<file path="config.mk">
export PLATFORM = asap7
export DESIGN_NAME = uart_tx_port
export DESIGN_NICKNAME = d
export VERILOG_FILES = /design/src/rtl/uart_tx_pkg.sv /design/src/rtl/uart_tx_fifo.sv /design/src/rtl/uart_tx_port.sv
export SDC_FILE = /design/constraint.sdc
export NUM_CORES = 1
export LEC_CHECK = 0
export BUFFER_PORTS_ARGS = -buffer_cell BUFx2_ASAP7_75t_R
export CORE_MARGIN = 2
export CORE_UTILIZATION = 50
export CORNER = BC
export DETAILED_ROUTE_END_ITERATION = 12
export PLACE_DENSITY = 0.7
export SLEW_MARGIN = 15
export SYNTH_ARGS = -nofsm -noshare
export SYNTH_HDL_FRONTEND = slang
export SYNTH_SLANG_ARGS = --single-unit
</file>
<file path="constraint.sdc">
# times in ps, capacitances in fF
create_clock -name clk -period 245 [get_ports clk]
set_input_delay 61.25 -clock clk [delete_from_list [all_inputs] [get_ports clk]]
set_output_delay 61.25 -clock clk [all_outputs]
set_load 2 [all_outputs]
</file>
<file path="src/rtl/uart_tx_pkg.sv">
// Shared types and constants for the port-mapped UART transmitter.
package uart_tx_pkg;

  typedef enum logic [1:0] {
    IDLE  = 2'd0,
    START = 2'd1,
    DATA  = 2'd2,
    STOP  = 2'd3
  } tx_state_e;

  // Bit positions inside the status byte returned on IN
  localparam int ST_FULL    = 0;
  localparam int ST_EMPTY   = 1;
  localparam int ST_BUSY    = 2;
  localparam int ST_OVF     = 3;
  localparam int ST_CNT_LSB = 4;

  // Default port map, shared with the MCU wrapper
  localparam logic [7:0] DEF_DATA_ID   = 8'h83;
  localparam logic [7:0] DEF_STATUS_ID = 8'h84;

endpackage

</file>
<file path="src/rtl/uart_tx_fifo.sv">
// Small synchronous FIFO buffering outbound bytes ahead of the serializer.
// Read data is presented combinationally at the head entry, so a pop and a
// push on a full FIFO in the same cycle return the old head while the new
// byte lands in the slot being freed.
module tx_fifo #(
  parameter int DEPTH = 4,
  parameter int WIDTH = 8
) (
  input  logic             clk,
  input  logic             reset_n,
  input  logic             i_push,
  input  logic [WIDTH-1:0] i_wdata,
  input  logic             i_pop,
  output logic [WIDTH-1:0] o_rdata,
  output logic             o_full,
  output logic             o_empty,
  output logic [3:0]       o_count
);

  localparam int PW = (DEPTH > 1) ? $clog2(DEPTH) : 1;
  localparam logic [PW-1:0] LAST_IDX = PW'(DEPTH - 1);

  logic [WIDTH-1:0] r_mem [DEPTH];
  logic [PW-1:0]    r_wr_ptr;
  logic [PW-1:0]    r_rd_ptr;
  logic [3:0]       r_count;
  logic             w_push_ok;
  logic             w_pop_ok;

  assign o_full    = (r_count == 4'(DEPTH));
  assign o_empty   = (r_count == 4'd0);
  assign o_count   = r_count;
  assign o_rdata   = r_mem[r_rd_ptr];
  assign w_pop_ok  = i_pop && !o_empty;
  assign w_push_ok = i_push && (!o_full || w_pop_ok);

  // Storage array; contents need no reset since count gates visibility
  always_ff @(posedge clk) begin
    if (w_push_ok) r_mem[r_wr_ptr] <= i_wdata;
  end

  // Pointers and occupancy, wrapping at DEPTH (need not be a power of two)
  always_ff @(posedge clk or negedge reset_n) begin
    if (!reset_n) begin
      r_wr_ptr <= '0;
      r_rd_ptr <= '0;
      r_count  <= 4'd0;
    end else begin
      if (w_push_ok) r_wr_ptr <= (r_wr_ptr == LAST_IDX) ? '0 : r_wr_ptr + 1'b1;
      if (w_pop_ok)  r_rd_ptr <= (r_rd_ptr == LAST_IDX) ? '0 : r_rd_ptr + 1'b1;
      case ({w_push_ok, w_pop_ok})
        2'b10:   r_count <= r_count + 4'd1;
        2'b01:   r_count <= r_count - 4'd1;
        default: r_count <= r_count;
      endcase
    end
  end

endmodule

</file>
<file path="src/rtl/uart_tx_port.sv">
// Port-mapped 8N1 UART transmitter for the RAT MCU I/O bus.
//
//   state | meaning
//   ------+---------------------------------------------------------------
//   IDLE  | line high; pops the FIFO head into the shift register if any
//   START | start bit, line low for one bit period
//   DATA  | eight data bits, LSB first, shifted out of r_shift
//   STOP  | stop bit, line high; irq fires on exit if nothing is queued
module uart_tx_port import uart_tx_pkg::*; #(
  parameter int         CLK_HZ    = 100_000_000,
  parameter int         BAUD      = 9600,
  parameter logic [7:0] DATA_ID   = DEF_DATA_ID,
  parameter logic [7:0] STATUS_ID = DEF_STATUS_ID,
  parameter int         DEPTH     = 4
) (
  input  logic       clk,
  input  logic       reset_n,
  input  logic [7:0] port_id,
  input  logic [7:0] out_port,
  input  logic       io_strb,
  output logic [7:0] in_data,
  output logic       tx,
  output logic       irq
);

  localparam int DIV = CLK_HZ / BAUD;
  localparam int TW  = $clog2(DIV);
  localparam logic [TW-1:0] TIMER_LOAD = TW'(DIV - 1);

  logic            r_strb;
  logic            w_wr;
  logic            w_wr_data;
  logic            w_wr_stat;
  logic            w_push;
  logic            w_pop;
  logic            w_full;
  logic            w_empty;
  logic [3:0]      w_count;
  logic [7:0]      w_rdata;
  logic            r_ovf;
  logic [7:0]      w_status;

  tx_state_e       r_state;
  tx_state_e       w_state_nxt;
  logic [TW-1:0]   r_timer;
  logic [TW-1:0]   w_timer_nxt;
  logic [2:0]      r_bit_idx;
  logic [2:0]      w_bit_nxt;
  logic [7:0]      r_shift;
  logic [7:0]      w_shift_nxt;
  logic            r_irq;
  logic            w_irq_nxt;
  logic            w_tx;

  // A long strobe counts once: only its first cycle is a write
  assign w_wr      = io_strb && !r_strb;
  assign w_wr_data = w_wr && (port_id == DATA_ID);
  assign w_wr_stat = w_wr && (port_id == STATUS_ID);
  // A push on a full FIFO still succeeds when the IDLE pop frees a slot
  assign w_push    = w_wr_data && (!w_full || w_pop);

  tx_fifo #(
    .DEPTH (DEPTH),
    .WIDTH (8)
  ) u_fifo (
    .clk     (clk),
    .reset_n (reset_n),
    .i_push  (w_push),
    .i_wdata (out_port),
    .i_pop   (w_pop),
    .o_rdata (w_rdata),
    .o_full  (w_full),
    .o_empty (w_empty),
    .o_count (w_count)
  );

  // Strobe history for edge detection and the sticky overflow flag
  always_ff @(posedge clk or negedge reset_n) begin
    if (!reset_n) begin
      r_strb <= 1'b0;
      r_ovf  <= 1'b0;
    end else begin
      r_strb <= io_strb;
      if (w_wr_stat)
        r_ovf <= 1'b0;
      else if (w_wr_data && w_full && !w_pop)
        r_ovf <= 1'b1;
    end
  end

  // Serializer state register
  always_ff @(posedge clk or negedge reset_n) begin
    if (!reset_n) begin
      r_state   <= IDLE;
      r_timer   <= '0;
      r_bit_idx <= 3'd0;
      r_shift   <= 8'h00;
      r_irq     <= 1'b0;
    end else begin
      r_state   <= w_state_nxt;
      r_timer   <= w_timer_nxt;
      r_bit_idx <= w_bit_nxt;
      r_shift   <= w_shift_nxt;
      r_irq     <= w_irq_nxt;
    end
  end

  // Next-state, bit timer, shift and line level; each phase lasts DIV cycles
  always_comb begin
    w_state_nxt = r_state;
    w_timer_nxt = r_timer;
    w_bit_nxt   = r_bit_idx;
    w_shift_nxt = r_shift;
    w_pop       = 1'b0;
    w_irq_nxt   = 1'b0;
    w_tx        = 1'b1;
    case (r_state)
      IDLE: begin
        if (!w_empty) begin
          w_pop       = 1'b1;
          w_shift_nxt = w_rdata;
          w_timer_nxt = TIMER_LOAD;
          w_state_nxt = START;
        end
      end
      START: begin
        w_tx = 1'b0;
        if (r_timer == '0) begin
          w_timer_nxt = TIMER_LOAD;
          w_bit_nxt   = 3'd0;
          w_state_nxt = DATA;
        end else begin
          w_timer_nxt = r_timer - 1'b1;
        end
      end
      DATA: begin
        w_tx = r_shift[0];
        if (r_timer == '0) begin
          w_timer_nxt = TIMER_LOAD;
          w_shift_nxt = {1'b0, r_shift[7:1]};
          if (r_bit_idx == 3'd7)
            w_state_nxt = STOP;
          else
            w_bit_nxt = r_bit_idx + 3'd1;
        end else begin
          w_timer_nxt = r_timer - 1'b1;
        end
      end
      STOP: begin
        if (r_timer == '0) begin
          w_state_nxt = IDLE;
          w_irq_nxt   = w_empty;
        end else begin
          w_timer_nxt = r_timer - 1'b1;
        end
      end
      default: w_state_nxt = IDLE;
    endcase
  end

  // Status byte assembled from live state; no extra latency on IN
  always_comb begin
    w_status                       = 8'h00;
    w_status[ST_FULL]              = w_full;
    w_status[ST_EMPTY]             = w_empty;
    w_status[ST_BUSY]              = (r_state != IDLE);
    w_status[ST_OVF]               = r_ovf;
    w_status[ST_CNT_LSB +: 4]      = w_count;
  end

  // Zero when not addressed so the wrapper can OR it into its input mux
  assign in_data = (port_id == STATUS_ID) ? w_status : 8'h00;
  assign tx      = w_tx;
  assign irq     = r_irq;

endmodule
</file>
* After elaboration in Yosys (flattened, before gate mapping) *
Memories as Yosys holds them, arrays and structs flattened.
Index checks and enable logic that the tools add are counted.

word-level totals
  register bits after elaboration = 38
  memory bits (writable) = 32
  input port bits = 19
  output and inout bits = 10
  logic and storage cells = 92
  memories kept = 1

memories
  memory        depth  width  read ports  clocked after Yosys merged registers in  write ports  RTL line            text
  u_fifo.r_mem  4      8      1           0                                        1            uart_tx_fifo.sv:23  logic [WIDTH-1:0] r_mem [DEPTH];

cells by class
  add/subtract/negate cells = 6
  equal/unequal tests = 18
  mux-type cells = 30
  reduce and logical (&&, ||, !) cells = 27

operators with widths
  kind                     number
  $mux W14                 3
  $pmux W14 S3             1
  $mux W8                  3
  $eq A8 B8 Y1 const B     2
  $pmux W8 S2              1
  $logic_not A14 Y1        1
  $mux W2                  7
  $ne A2 B2 Y1 const B     7
  $sub A14 B1 Y14 const B  1
  $eq A2 B2 Y1 const B     5
  $reduce_bool A2 Y1       5
  $mux W3                  3
  $logic_and A1 B1 Y1      8
  $mux W1                  8
  $pmux W2 S4              1
  $pmux W4 S2              1
  $pmux W3 S2              1
  $reduce_and A5 Y1        1
  $add A2 B1 Y2 const B    2
  $add A4 B1 Y4 const B    1
  $eq A2 B1 Y1 const B     2
  $eq A4 B3 Y1 const B     1
  $logic_not A1 Y1         4
  $logic_not A4 Y1         1
  other kinds (10)         11

* Logic depth before layout (Yosys ltp) *
Gate-level depths: netlist (run 1).

  word-level depth = 8
  depth in mapped cells = 9

* Cells and area by module *
From an unflattened synthesis (run 1), not the netlist that was laid out.

unflattened totals
  cells, all modules = 445
  area total of the unflattened synthesis = 60.594 um2

by module, submodules not included
  module        times used  cells an instance  area each (um2)  seq. area each (um2)
  uart_tx_port  1           226                31.085           11.372
  tx_fifo       1           219                29.510           12.364

* Worst setup path before layout (run 1) *
No wires, ideal clock.

  path kind = input to output
  start point = input port port_id[7]
  end point = output port in_data[1]
  arrival = 185.9 ps
  required time = 183.8 ps
  path slack = -2.2 ps
  stages on the path = 6
  cell sequence = INVx1 > OR5x1 > BUFx2 > OR4x1 > BUFx2 > NOR2x1

on the way
  word-level cells in the longest chain between the ends = 2

RTL lines
  item          RTL line             text
  from (decl)   uart_tx_port.sv:18   input logic [7:0] port_id,
  $eq A8 B8 Y1  uart_tx_port.sv:172  assign in_data = (port_id == STATUS_ID) ? w_status : 8'h00;
  $mux W8       uart_tx_port.sv:172
  to (decl)     uart_tx_port.sv:21   output logic [7:0] in_data,

No other way between the ends.

* Final worst setup path (run 1) *
  start point = input port port_id[3]
  end point = output port in_data[2]

Same word-level chain as after synthesis.

==> results.tsv, run 1 <==
stage	metric	value	unit
synth	post-synthesis adder-cell area fraction	0.608	%
status	status	completed	
critical_path	Crit path required time	184	ps
route	first-pass detailed-route iteration total	2	
timing	Fin Clk Skew	4.39	ps
route	WL/cell	1.62	um
synth	Post-Syn Area	55.1	um2
synth	Post-synth top cells	NAND2x1, OA21x2, INVx1, DFFASRHQNx1, AO21x1	
route	M4 WL	81	um
critical_path	CP Max Fanout	9	
timing	final hold slack	10.4	ps
critical_path	Worst setup SP type	input port	
placed_design	Setup Slack @ Placement	0.179	ps
synth	synth unique cells	37	
synth	most frequent cell after synthesis	NAND2x1	
placed_design	HPWL Detailed	647	um
synth	Cells after Synth	405	
timing	fmax	4150	MHz
synth	post-synth top area share	26.1	%
synth	synthesized area per cell	0.136	um2
critical_path	worst-path cell with the longest stage delay	OR5x1	
synth	Ys Warns	1	
placed_design	Port-buffer cells	28	
synth	top post-synthesis cells by area	DFFASRHQNx1, DFFHQNx1, NAND2x1	
floorplan	Placeable Area	107	um2
route	Iter 0 DRT Violations	92	
final_layout	ant diodes	0	
synth	Synth area leader	DFFASRHQNx1	
timing	fin crit share	98.4	%
final_layout	final core utilization	59.4	%
timing	Final Hold Fails	0	
timing	final worst-path setup slack	3.98	ps
synth	post-synthesis register bit count	70	
route	DR vias/cell	6.46	
critical_path	Worst EP arrival	180	ps
timing	RSZ-0062 raised after global routing	yes	
floorplan	die span in y	14.5	um
clock_tree	CTS clk-pin slew, worst paths	28	ps
final_layout	Area growth syn-to-layout	15.2	%
placed_design	routability-driven placement congestion ratio	0.525	
clock_tree	H-tree levels	3	
global_routing	global-route wire length before repair	1530	um
pwr	pwr/cell area	10800	nW/um2
route	Routed M3 length	445	um
final_layout	area of the multi-input gates	27.2	um2
floorplan	Die X	14.5	um
global_routing	gr usage total	5.43	%
final_layout	Register Area	23.7	um2
floorplan	Initial Utilization	51.6	%
critical_path	CP Cell Sequence	BUFx2 > OR5x1 > OR4x1 > BUFx6f > NOR2x1 > BUFx3	
pwr	worst vdd ir	0.00718	V
clock_tree	hold_buf cts	0	
clock_tree	latest clock arrival within the worst-skew pair	48	ps
clock_tree	CTS tree	built	
critical_path	largest stage delay on the critical path	35	ps
global_routing	largest net degree at the start of global routing	39	
floorplan	I/O pins	29	
route	wirelength, routed	920	um
timing	Final setup viols	0	
critical_path	crit end category	output port	
clock_tree	CTS Buf Count	9	
synth	xor/xnor cell area share of the yosys netlist	1.75	%
timing	Slew headroom	60.3	%
critical_path	critical path type	in -> out	
critical_path	flop-to-flop setup slack	25	ps
timing	Slew @ Worst Pin	127	ps
route	Vias	3670	
floorplan	# rows	38	
synth	Primary FF master, synth	DFFASRHQNx1	
route	M2 wire length	374	um
synth	post-synthesis simple-gate area fraction	23.3	%
final_layout	Final #Nets	507	
clock_tree	root buf cell	BUFx2	
clock_tree	CTS Sinks	70	
global_routing	vias in the first global route	3384	
timing	Tmin final	241	ps
worst_hold_path	class of the worst hold path	in -> reg	
synth	largest family of logic cells by synthesized area	compound AO/OA/AOI/OAI gates	
global_routing	Congestion Overflow GR	0	
synth	Seq/Total Area, Yosys	43.0	%
synth	post-synthesis compound-gate area fraction	23.4	%
timing	Final Max Slew Viols	0	
route	DRC viols	0	
floorplan	die area	210	um2
placed_design	placed insts	542	
final_layout	layout cell share with drive strength beyond 1	33.5	%
clock_tree	clock buffer depth	2	
final_layout	Fill cells	574	
final_layout	final cell count without fillers	568	
pwr	P_leak	42.5	nW
flow_run	max cap viols	0	
synth	async set-reset flop share out of synthesis	54.3	%
route	Routed Antenna Nets	0	
state kept, by name, indices dropped and copies added (netlist names):
signal and count:
u_fifo.r_mem 32, r_timer 14, r_shift 8, u_fifo.o_count 4
r_bit_idx 3, r_state 2, u_fifo.r_rd_ptr 2, u_fifo.r_wr_ptr 2
irq 1, r_ovf 1, r_strb 1
area by class of cell:
cell class / count / share of cell area [%]
multi-input cells: 267 / 42.8
flip-flops and latches: 70 / 37.4
tie cells: 38 / 2.62
clock buffers: 11 / 1.84
well taps: 76 / 3.49
clock inverters: 5 / 0.620
inverters: 41 / 2.96
repair buffers: 60 / 8.35
stage by stage:
step	instance area (um2)	TNS, ps	power [mW]
4_1_cts	62.5	0	0.689
3_3_place_gp	60.8	0	0.412
5_1_grt	63.5	-5.05	0.707
6_report	63.5	0	0.687
3_5_place_dp	60.8	0	0.412
2_1_floorplan	56.8	0	0.397
cells in the final DEF, fill, tap and decap left out, drive strengths merged, types with 5 or more instances in the layout:
| master | netlist | final |
|---|---|---|
| BUF | 26 | 71 |
| NAND2 | 61 | 61 |
| OA21 | 46 | 46 |
| INV | 41 | 46 |
| DFFASRHQN | 38 | 38 |
| TIEHI | 1 | 38 |
| AO21 | 34 | 34 |
| DFFHQN | 32 | 32 |
| NOR2 | 26 | 26 |
| OA211 | 14 | 14 |
| AOI21 | 12 | 12 |
| OAI21 | 11 | 11 |
| AND3 | 10 | 10 |
| AND2 | 9 | 9 |
| OR5 | 7 | 7 |
| AND4 | 6 | 6 |
| OR3 | 5 | 5 |
| XNOR2 | 5 | 5 |
| OR2 | 5 | 5 |
routing by layer:
| metal | global-route usage, % | share of wire [%] | vias up |
|---|---|---|---|
| M7 | 0 | 0 | - |
| M6 | 0 | 0 | 0 |
| M5 | 1.26 | 2.0 | 0 |
| M4 | 2.61 | 8.8 | 27 |
| M3 | 10.8 | 48 | 148 |
| M2 | 11.8 | 41 | 2012 |
| M1 | - | - | 1483 |
report_power, final:
| part | internal (mW) | switching [mW] |
|---|---|---|
| Sequential | 0.368 | 0.00191 |
| Clock | 0.121 | 0.165 |
| Combinational | 0.0113 | 0.0189 |
| Total | 0.500 | 0.186 |
worst max-delay path, delay by kind of cell:
family        cells  cell delay (ps)
buf+inv           3               42
simple gates      3               74
final timing paths:
kind | from | to | cells past startpoint
setup / recovery | port_id[3] | in_data[2] | 6
hold / removal | io_strb | r_strb | 1
setup reg to reg | r_timer[1] | r_timer[10] | 5
hold reg to reg | r_timer[6] | r_timer[6] | 1
max in group asynchronous | reset_n | u_fifo.o_count[1] | 1
min in group asynchronous | reset_n | r_shift[4] | 1
kinds of logic after synthesis:
logic type / Yosys count
XOR/XNOR: 6
AO/OA/AOI/OAI: 123
other: 1
AND/OR/NAND/NOR: 136
adder cells (fa/ha/maj): 2
flip-flops: 70
buffers and inverters: 67
repair_timing:
| action | CTS | global route |
|---|---|---|
| setup buffers | 1 | 9 |
| gates resized for setup | 1 | 13 |
| endpoints found under the setup margin | 3 | 9 |
| endpoints found under the hold margin | 0 | 0 |
| pin swaps | 1 | 0 |
Power figures use the tool's default switching activity.
==> inputs of run 2 (changes only) <==
- SETUP_SLACK_MARGIN: not set -> 50.0
==> run 2 against run 1 <==
  * Fmax is 0.17% lower
  * Highest routed layer unchanged
  * Setup slack worse by 0.41 ps
  * Via count is 4.3% higher
==> results.tsv, run 2 (synthesized netlist as in run 1, its figures left out) <==
stage	metric	value	unit	change
status	status	completed		unchanged
timing	fin crit share	98.5	%	was 98.4%
pwr	Power, Total	806	uW	was 687 uW
pwr	switching share of power	23.6	%	was 27.1%
global_routing	gr usage total	6.12	%	was 5.43%
final_layout	most frequent cells in the layout	BUFx3, OA21x2, DFFASRHQNx1, TIEHIx1, INVx1		was NAND2x1, OA21x2, INVx1, DFFASRHQNx1, TIEHIx1
timing	Slew @ Worst Pin	135	ps	was 127 ps
route	DR top layer	M5		unchanged
route	Routed Antenna Nets	0		unchanged
timing	Final Max Slew Viols	0		unchanged
worst_hold_path	class of the worst hold path	in -> reg		unchanged
critical_path	Reg2Reg Launch Point	r_state[1]		was r_timer[1]
critical_path	Crit path required time	184	ps	about the same
route	M2 wire length	413	um	was 374 um
critical_path	Worst setup SP type	input port		unchanged
global_routing	vias in the first global route	3554		was 3384
final_layout	max reg flops	32		unchanged
route	DRC viols	0		unchanged
floorplan	Initial Utilization	51.6	%	unchanged
route	DR vias/cell	6.47		was 6.46
pwr	P_leak	50.8	nW	was 42.5 nW
clock_tree	clock buffer depth	2		unchanged
pwr	Clk pwr share	50.1	%	was 41.7%
clock_tree	H-tree levels	3		unchanged
floorplan	die area	210	um2	unchanged
clock_tree	hold_buf cts	0		unchanged
timing	Tmin final	241	ps	about the same
timing	Fin Clk Skew	4.73	ps	was 4.39 ps
timing	Final setup viols	0		unchanged
pwr	worst vdd ir	0.00575	V	was 0.00718 V
floorplan	die span in y	14.5	um	unchanged
global_routing	largest net degree at the start of global routing	39		unchanged
timing	Slew headroom	57.9	%	was 60.3%
pwr	internal power	616	uW	was 500 uW
worst_hold_path	Hold Crit Depth	1		unchanged
critical_path	flop-to-flop setup slack	23	ps	was 25 ps
critical_path	Worst EP arrival	180	ps	about the same
route	M4 WL	80	um	was 81 um
critical_path	critical path type	in -> out		unchanged
timing	final hold slack	10.3	ps	was 10.4 ps
worst_hold_path	HP Start	io_strb		unchanged
critical_path	crit end category	output port		unchanged
final_layout	largest reg by FF count	u_fifo.r_mem		unchanged
route	first-pass detailed-route iteration total	3		was 2
route	wirelength, routed	1040	um	was 920 um
flow_run	max cap viols	0		unchanged
clock_tree	root buf cell	BUFx2		unchanged
timing	Final Hold Fails	0		unchanged
clock_tree	CTS tree	built		unchanged
critical_path	FF-to-FF End	u_fifo.o_count[2]		was r_timer[10]
route	Routed M3 length	531	um	was 445 um
timing	RSZ-0062 raised after global routing	yes		unchanged
placed_design	HPWL Detailed	656	um	was 647 um
critical_path	R2R depth	10		was 5
route	Vias	3828		was 3670
pwr	sw power	190	uW	was 186 uW
final_layout	layout cell share with drive strength beyond 1	46.3	%	was 33.5%
final_layout	final cell count without fillers	592		was 568
critical_path	CP Max Fanout	9		unchanged
placed_design	placed insts	539		was 542
route	Iter 0 DRT Violations	65		was 92
final_layout	Final #Nets	531		was 507
global_routing	Congestion Overflow GR	0		unchanged
worst_hold_path	hold endpoint	r_strb		unchanged
clock_tree	CTS Sinks	70		unchanged
final_layout	ant diodes	0		unchanged
route	WL/cell	1.76	um	was 1.62 um
placed_design	Port-buffer cells	28		unchanged
clock_tree	CTS clk-pin slew, worst paths	29	ps	was 28 ps
timing	fmax	4140	MHz	was 4150 MHz
final_layout	Top Registers	u_fifo.r_mem x32, r_timer x14, r_shift x8		unchanged
floorplan	Placeable Area	107	um2	unchanged
pwr	combinational share of power	3.9	%	was 4.4%
clock_tree	CTS Buf Count	9		unchanged
floorplan	Die X	14.5	um	unchanged
placed_design	routability-driven placement congestion ratio	0.531		was 0.525
final_layout	commonest non-fill, non-tap cell in the layout	BUFx3		was NAND2x1
floorplan	# rows	38		unchanged
clock_tree	latest clock arrival within the worst-skew pair	48	ps	about the same
pwr	Flop pwr share	46.0	%	was 53.9%
floorplan	I/O pins	29		unchanged
pwr	pwr/cell area	11500	nW/um2	was 10800 nW/um2
final_layout	Area growth syn-to-layout	26.6	%	was 15.2%
global_routing	global-route wire length before repair	1700	um	was 1530 um
## run 2: worst max-delay path: stages
cell    delay [ps]
BUFx6f           9
OR5x1           34
OR4x1           28
BUFx6f          20
NOR2x2           8
BUFx3           14
## run 2: per-layer routing
metal | vias up | track usage (%)
M7 | - | 0
M6 | 0 | 0
M5 | 0 | 1.32
M4 | 21 | 2.35
M3 | 144 | 12.5
M2 | 2132 | 13.5
M1 | 1531 | -
## run 2: power groups by stage
stage	sequential [mW]	clock (mW)	combinational [mW]
floorplan	0.384	0	0.0143
global placement	0.384	0	0.0287
detailed placement	0.384	0	0.0288
CTS	0.371	0.405	0.0298
global route	0.371	0.419	0.0333
finish	0.371	0.404	0.0313
## run 2: metrics by stage
step	setup WS (ps)	utilization [%]	TNS, ps	instance area [um2]
finish	3.57	65.3	0	69.8
CTS	0.532	63.1	0	67.4
detailed placement	0.464	57.6	0	61.6
global placement	0.680	57.6	0	61.6
floorplan	9.82	-	0	58.8
global route	-0.219	65.3	-0.219	69.8
## run 2: timing repair
| action | CTS | global route |
|---|---|---|
| setup buffers | 22 | 9 |
| pin swaps | 18 | 15 |
| resized for setup | 27 | 42 |
| gates cloned | 6 | 0 |
| endpoints found under the setup margin | 72 | 64 |
## run 2: area by class of cell
class,instances,area (um2)
fill,552,37.1
multi-input combinational,267,29.9
sequential,70,23.7
timing repair buffer,84,8.00
tap,76,2.22
clock buffer,14,2.20
inverter,41,1.92
tie,38,1.66
clock inverter,2,0.146
## run 2: how the worst max path moves through the flow
stage / start / end / slack, ps / cells after the start
2_1_floorplan: port_id[3] / in_data[0] / 10 / 5
3_3_place_gp: port_id[3] / in_data[2] / 0.7 / 6
3_5_place_dp: port_id[3] / in_data[2] / 0.5 / 6
4_1_cts: port_id[3] / in_data[2] / 0.5 / 6
5_1_grt: port_id[3] / in_data[7] / -0.2 / 6
6_report: port_id[3] / in_data[1] / 4 / 6
==> inputs of run 3 (changes only) <==
- SYNTH_HIERARCHICAL: not set -> 1
- SYNTH_MINIMUM_KEEP_SIZE: not set -> 0
==> run 3 against run 2 <==
  * The flow now finishes with violations (negative setup slack)
  * Final cell count increased by 10%
  * Count of clock-buffer cells in the layout decreased by 2
  * Critical path depth increased by 6
  * Wire length increased by 19%
  * Synthesized cell count increased by 9.9%
  * Critical path type is now reg -> reg
==> results.tsv, run 3 <==
stage	metric	value	unit	change
pwr	sw power	210	uW	was 190 uW
final_layout	Top Registers	u_fifo/r_mem x32, r_timer x14, r_shift x8		was u_fifo.r_mem x32, r_timer x14, r_shift x8
final_layout	layout cell share with drive strength beyond 1	43.6	%	was 46.3%
synth	Post-Syn Area	60.6	um2	was 55.1 um2
floorplan	die area	225	um2	was 210 um2
critical_path	Crit path required time	291	ps	was 184 ps
final_layout	most frequent cells in the layout	BUFx3, INVx1, DFFASRHQNx1, TIEHIx1, AO21x1		was BUFx3, OA21x2, DFFASRHQNx1, TIEHIx1, INVx1
clock_tree	H-tree levels	3		unchanged
clock_tree	clock buffer depth	2		unchanged
final_layout	ant diodes	0		unchanged
flow_run	max cap viols	0		unchanged
placed_design	Port-buffer cells	28		unchanged
pwr	worst vdd ir	0.00521	V	was 0.00575 V
critical_path	critical path type	reg -> reg		was in -> out
pwr	Flop pwr share	44.6	%	was 46.0%
synth	synth unique cells	43		was 37
final_layout	largest reg by FF count	u_fifo/r_mem		was u_fifo.r_mem
synth	Cells after Synth	445		was 405
route	Iter 0 DRT Violations	125		was 65
route	WL/cell	1.90	um	was 1.76 um
critical_path	Worst EP arrival	309	ps	was 180 ps
floorplan	die span in y	15.0	um	was 14.5 um
synth	post-synthesis register bit count	70		unchanged
pwr	P_leak	58.1	nW	was 50.8 nW
route	M4 WL	90	um	was 80 um
status	failing checks	negative setup slack		
global_routing	vias in the first global route	4180		was 3554
pwr	Power, Total	827	uW	was 806 uW
synth	Ys Warns	33		was 1
timing	fin crit share	107	%	was 98.5%
timing	final worst-path setup slack	-17.4	ps	was 3.57 ps
pwr	pwr/cell area	10600	nW/um2	was 11500 nW/um2
floorplan	I/O pins	29		unchanged
floorplan	Die X	15.0	um	was 14.5 um
timing	final hold slack	24.3	ps	was 10.3 ps
timing	RSZ-0062 raised after global routing	yes		unchanged
floorplan	Initial Utilization	51.4	%	was 51.6%
route	M2 wire length	468	um	was 413 um
critical_path	crit end category	flop		was output port
timing	Final setup viols	30		was 0
route	first-pass detailed-route iteration total	4		was 3
final_layout	max reg flops	32		unchanged
critical_path	Worst setup SP type	flop		was input port
route	DR vias/cell	6.86		was 6.47
placed_design	HPWL Detailed	812	um	was 656 um
timing	Final Hold Fails	0		unchanged
clock_tree	CTS clk-pin slew, worst paths	19	ps	was 29 ps
synth	Post-synth top cells	INVx1, NAND2x1, AO21x1, DFFASRHQNx1, DFFHQNx1		was NAND2x1, OA21x2, INVx1, DFFASRHQNx1, AO21x1
timing	Slew @ Worst Pin	127	ps	was 135 ps
timing	Final Max Slew Viols	0		unchanged
route	wirelength, routed	1240	um	was 1040 um
global_routing	largest net degree at the start of global routing	39		unchanged
clock_tree	root buf cell	BUFx4		was BUFx2
synth	Synth area leader	DFFASRHQNx1		unchanged
clock_tree	CTS tree	built		unchanged
synth	Seq/Total Area, Yosys	39.2	%	was 43.0%
final_layout	Fill cells	573		was 552
pwr	internal power	616	uW	about the same
clock_tree	CTS Sinks	70		unchanged
floorplan	# rows	40		was 38
synth	synthesized area per cell	0.136	um2	about the same
worst_hold_path	class of the worst hold path	in -> reg		unchanged
clock_tree	latest clock arrival within the worst-skew pair	48	ps	about the same
final_layout	commonest non-fill, non-tap cell in the layout	BUFx3		unchanged
synth	top post-synthesis cells by area	DFFASRHQNx1, DFFHQNx1, NAND2x1		unchanged
timing	Tmin final	262	ps	was 241 ps
route	DRC viols	0		unchanged
synth	async set-reset flop share out of synthesis	54.3	%	unchanged
floorplan	Placeable Area	118	um2	was 107 um2
synth	post-synth top area share	23.8	%	was 26.1%
clock_tree	CTS Buf Count	9		unchanged
route	Routed Antenna Nets	0		unchanged
timing	Slew headroom	60.3	%	was 57.9%
placed_design	Setup Slack @ Placement	-40.7	ps	was 0.464 ps
critical_path	CP Max Fanout	3		was 9
global_routing	Congestion Overflow GR	0		unchanged
pwr	switching share of power	25.4	%	was 23.6%
pwr	combinational share of power	3.7	%	was 3.9%
timing	fmax	3810	MHz	was 4140 MHz
pwr	Clk pwr share	51.7	%	was 50.1%
final_layout	Area growth syn-to-layout	28.4	%	was 26.6%
global_routing	global-route wire length before repair	1990	um	was 1700 um
final_layout	Final #Nets	589		was 531
status	status	finished, violations left		was completed
route	Vias	4487		was 3828
synth	most frequent cell after synthesis	INVx1		was NAND2x1
synth	Primary FF master, synth	DFFASRHQNx1		unchanged
route	Routed M3 length	650	um	was 531 um
placed_design	routability-driven placement congestion ratio	0.541		was 0.531
timing	Fin Clk Skew	3.51	ps	was 4.73 ps
global_routing	gr usage total	6.60	%	was 6.12%
==> run 3: cell count changes in the layout (fill, tap and decap cells not counted), sizes merged, moves of 4 or more <==
| cell | previous run | this run |
|---|---|---|
| AND2 | 9 | 30 |
| AND3 | 10 | 25 |
| AND4 | 6 | 15 |
| AND5 | 3 | 7 |
| AO21 | 34 | 38 |
| AOI211 | 2 | 11 |
| AOI22 | 0 | 7 |
| BUF | 98 | 118 |
| INV | 43 | 48 |
| NAND2 | 61 | 42 |
| NOR2 | 26 | 13 |
| OA21 | 46 | 28 |
| OR3 | 5 | 14 |
| OR5 | 7 | 3 |
==> run 3: routing by layer <==
layer	global-route usage, %	vias up	share of wire [%]
M1	-	1749	-
M7	0	-	0
M3	13.9	209	52
M6	0	0	0
M4	1.65	34	7.2
M2	14.4	2495	38
M5	2.01	0	2.5
==> run 3: layout make-up <==
type	count	area [um2]	area share (%)
Tap cell	80	2.33	3.00
Sequential cell	70	23.7	30.5
Multi-Input combinational cell	298	34.1	43.8
Clock inverter	4	0.860	1.11
Timing Repair Buffer	106	10.9	14.1
Tie cell	38	1.66	2.14
Inverter	46	2.16	2.77
Clock buffer	12	2.03	2.60
==> run 3: kinds of logic after synthesis <==
kind of cell             after synthesis  share of synthesized area [%]
AO/OA/AOI/OAI                        129                           24.4
XOR/XNOR                               7                           1.85
adder cells (fa/ha/maj)                1                          0.337
buffers and inverters                 77                           8.64
flip-flops                            70                           39.2
other                                  2                          0.144
AND/OR/NAND/NOR                      159                           25.4
==> run 3: metrics by stage <==
| step | cell area [um2] | setup TNS (ps) | util (%) | instances |
|---|---|---|---|---|
| final | 77.8 | -252 | 66.1 | 654 |
| after CTS | 75.6 | -133 | 64.1 | 644 |
| after global placement | 67.8 | -845 | 57.6 | 599 |
| after global routing | 77.8 | -431 | 66.1 | 654 |
| after floorplan | 63.5 | -1354 | - | 481 |
| after detailed placement | 67.8 | -875 | 57.6 | 599 |
==> run 3: final timing paths <==
kind	start	endpoint	slack, ps	cells after the start
worst max register to register	u_fifo/o_count[0]	u_fifo/o_count[2]	-17	12
max in group asynchronous	reset_n	u_fifo/o_count[3]	185	1
min in group asynchronous	reset_n	r_timer[7]	34	1
worst min register to register	r_shift[7]	r_shift[7]	39	1
worst max-delay path	u_fifo/o_count[0]	u_fifo/o_count[2]	-17	12
worst min-delay path	io_strb	r_strb	24	2
==> run 3: repair_timing <==
action                                  4_1_cts  5_1_grt
pin swaps                                    25       12
gates resized for setup                      53       29
setup buffers                                26       10
endpoints found under the setup margin       73       72
hold buffers                                  0        0
endpoints found under the hold margin         0        0
gates cloned                                  3        0
==> run 3: power by group through the flow <==
stage	logic [mW]	registers (mW)	clock network [mW]
2_1_floorplan	0.0121	0.382	0
3_3_place_gp	0.0269	0.382	0
3_5_place_dp	0.0270	0.382	0
4_1_cts	0.0287	0.369	0.429
5_1_grt	0.0319	0.369	0.442
6_report	0.0303	0.369	0.428
==> run 3: critical path: stages (launching register included) <==
cell and delay, ps:
DFFASRHQNx1 47, AND3x4 27, NAND2x2 9, INVx2 7, OAI21x1 11, AND4x2 33, INVx5 6, AND3x4 17
FAx1 20, INVx1 12, OR3x1 25, AO33x2 29, AO21x1 16
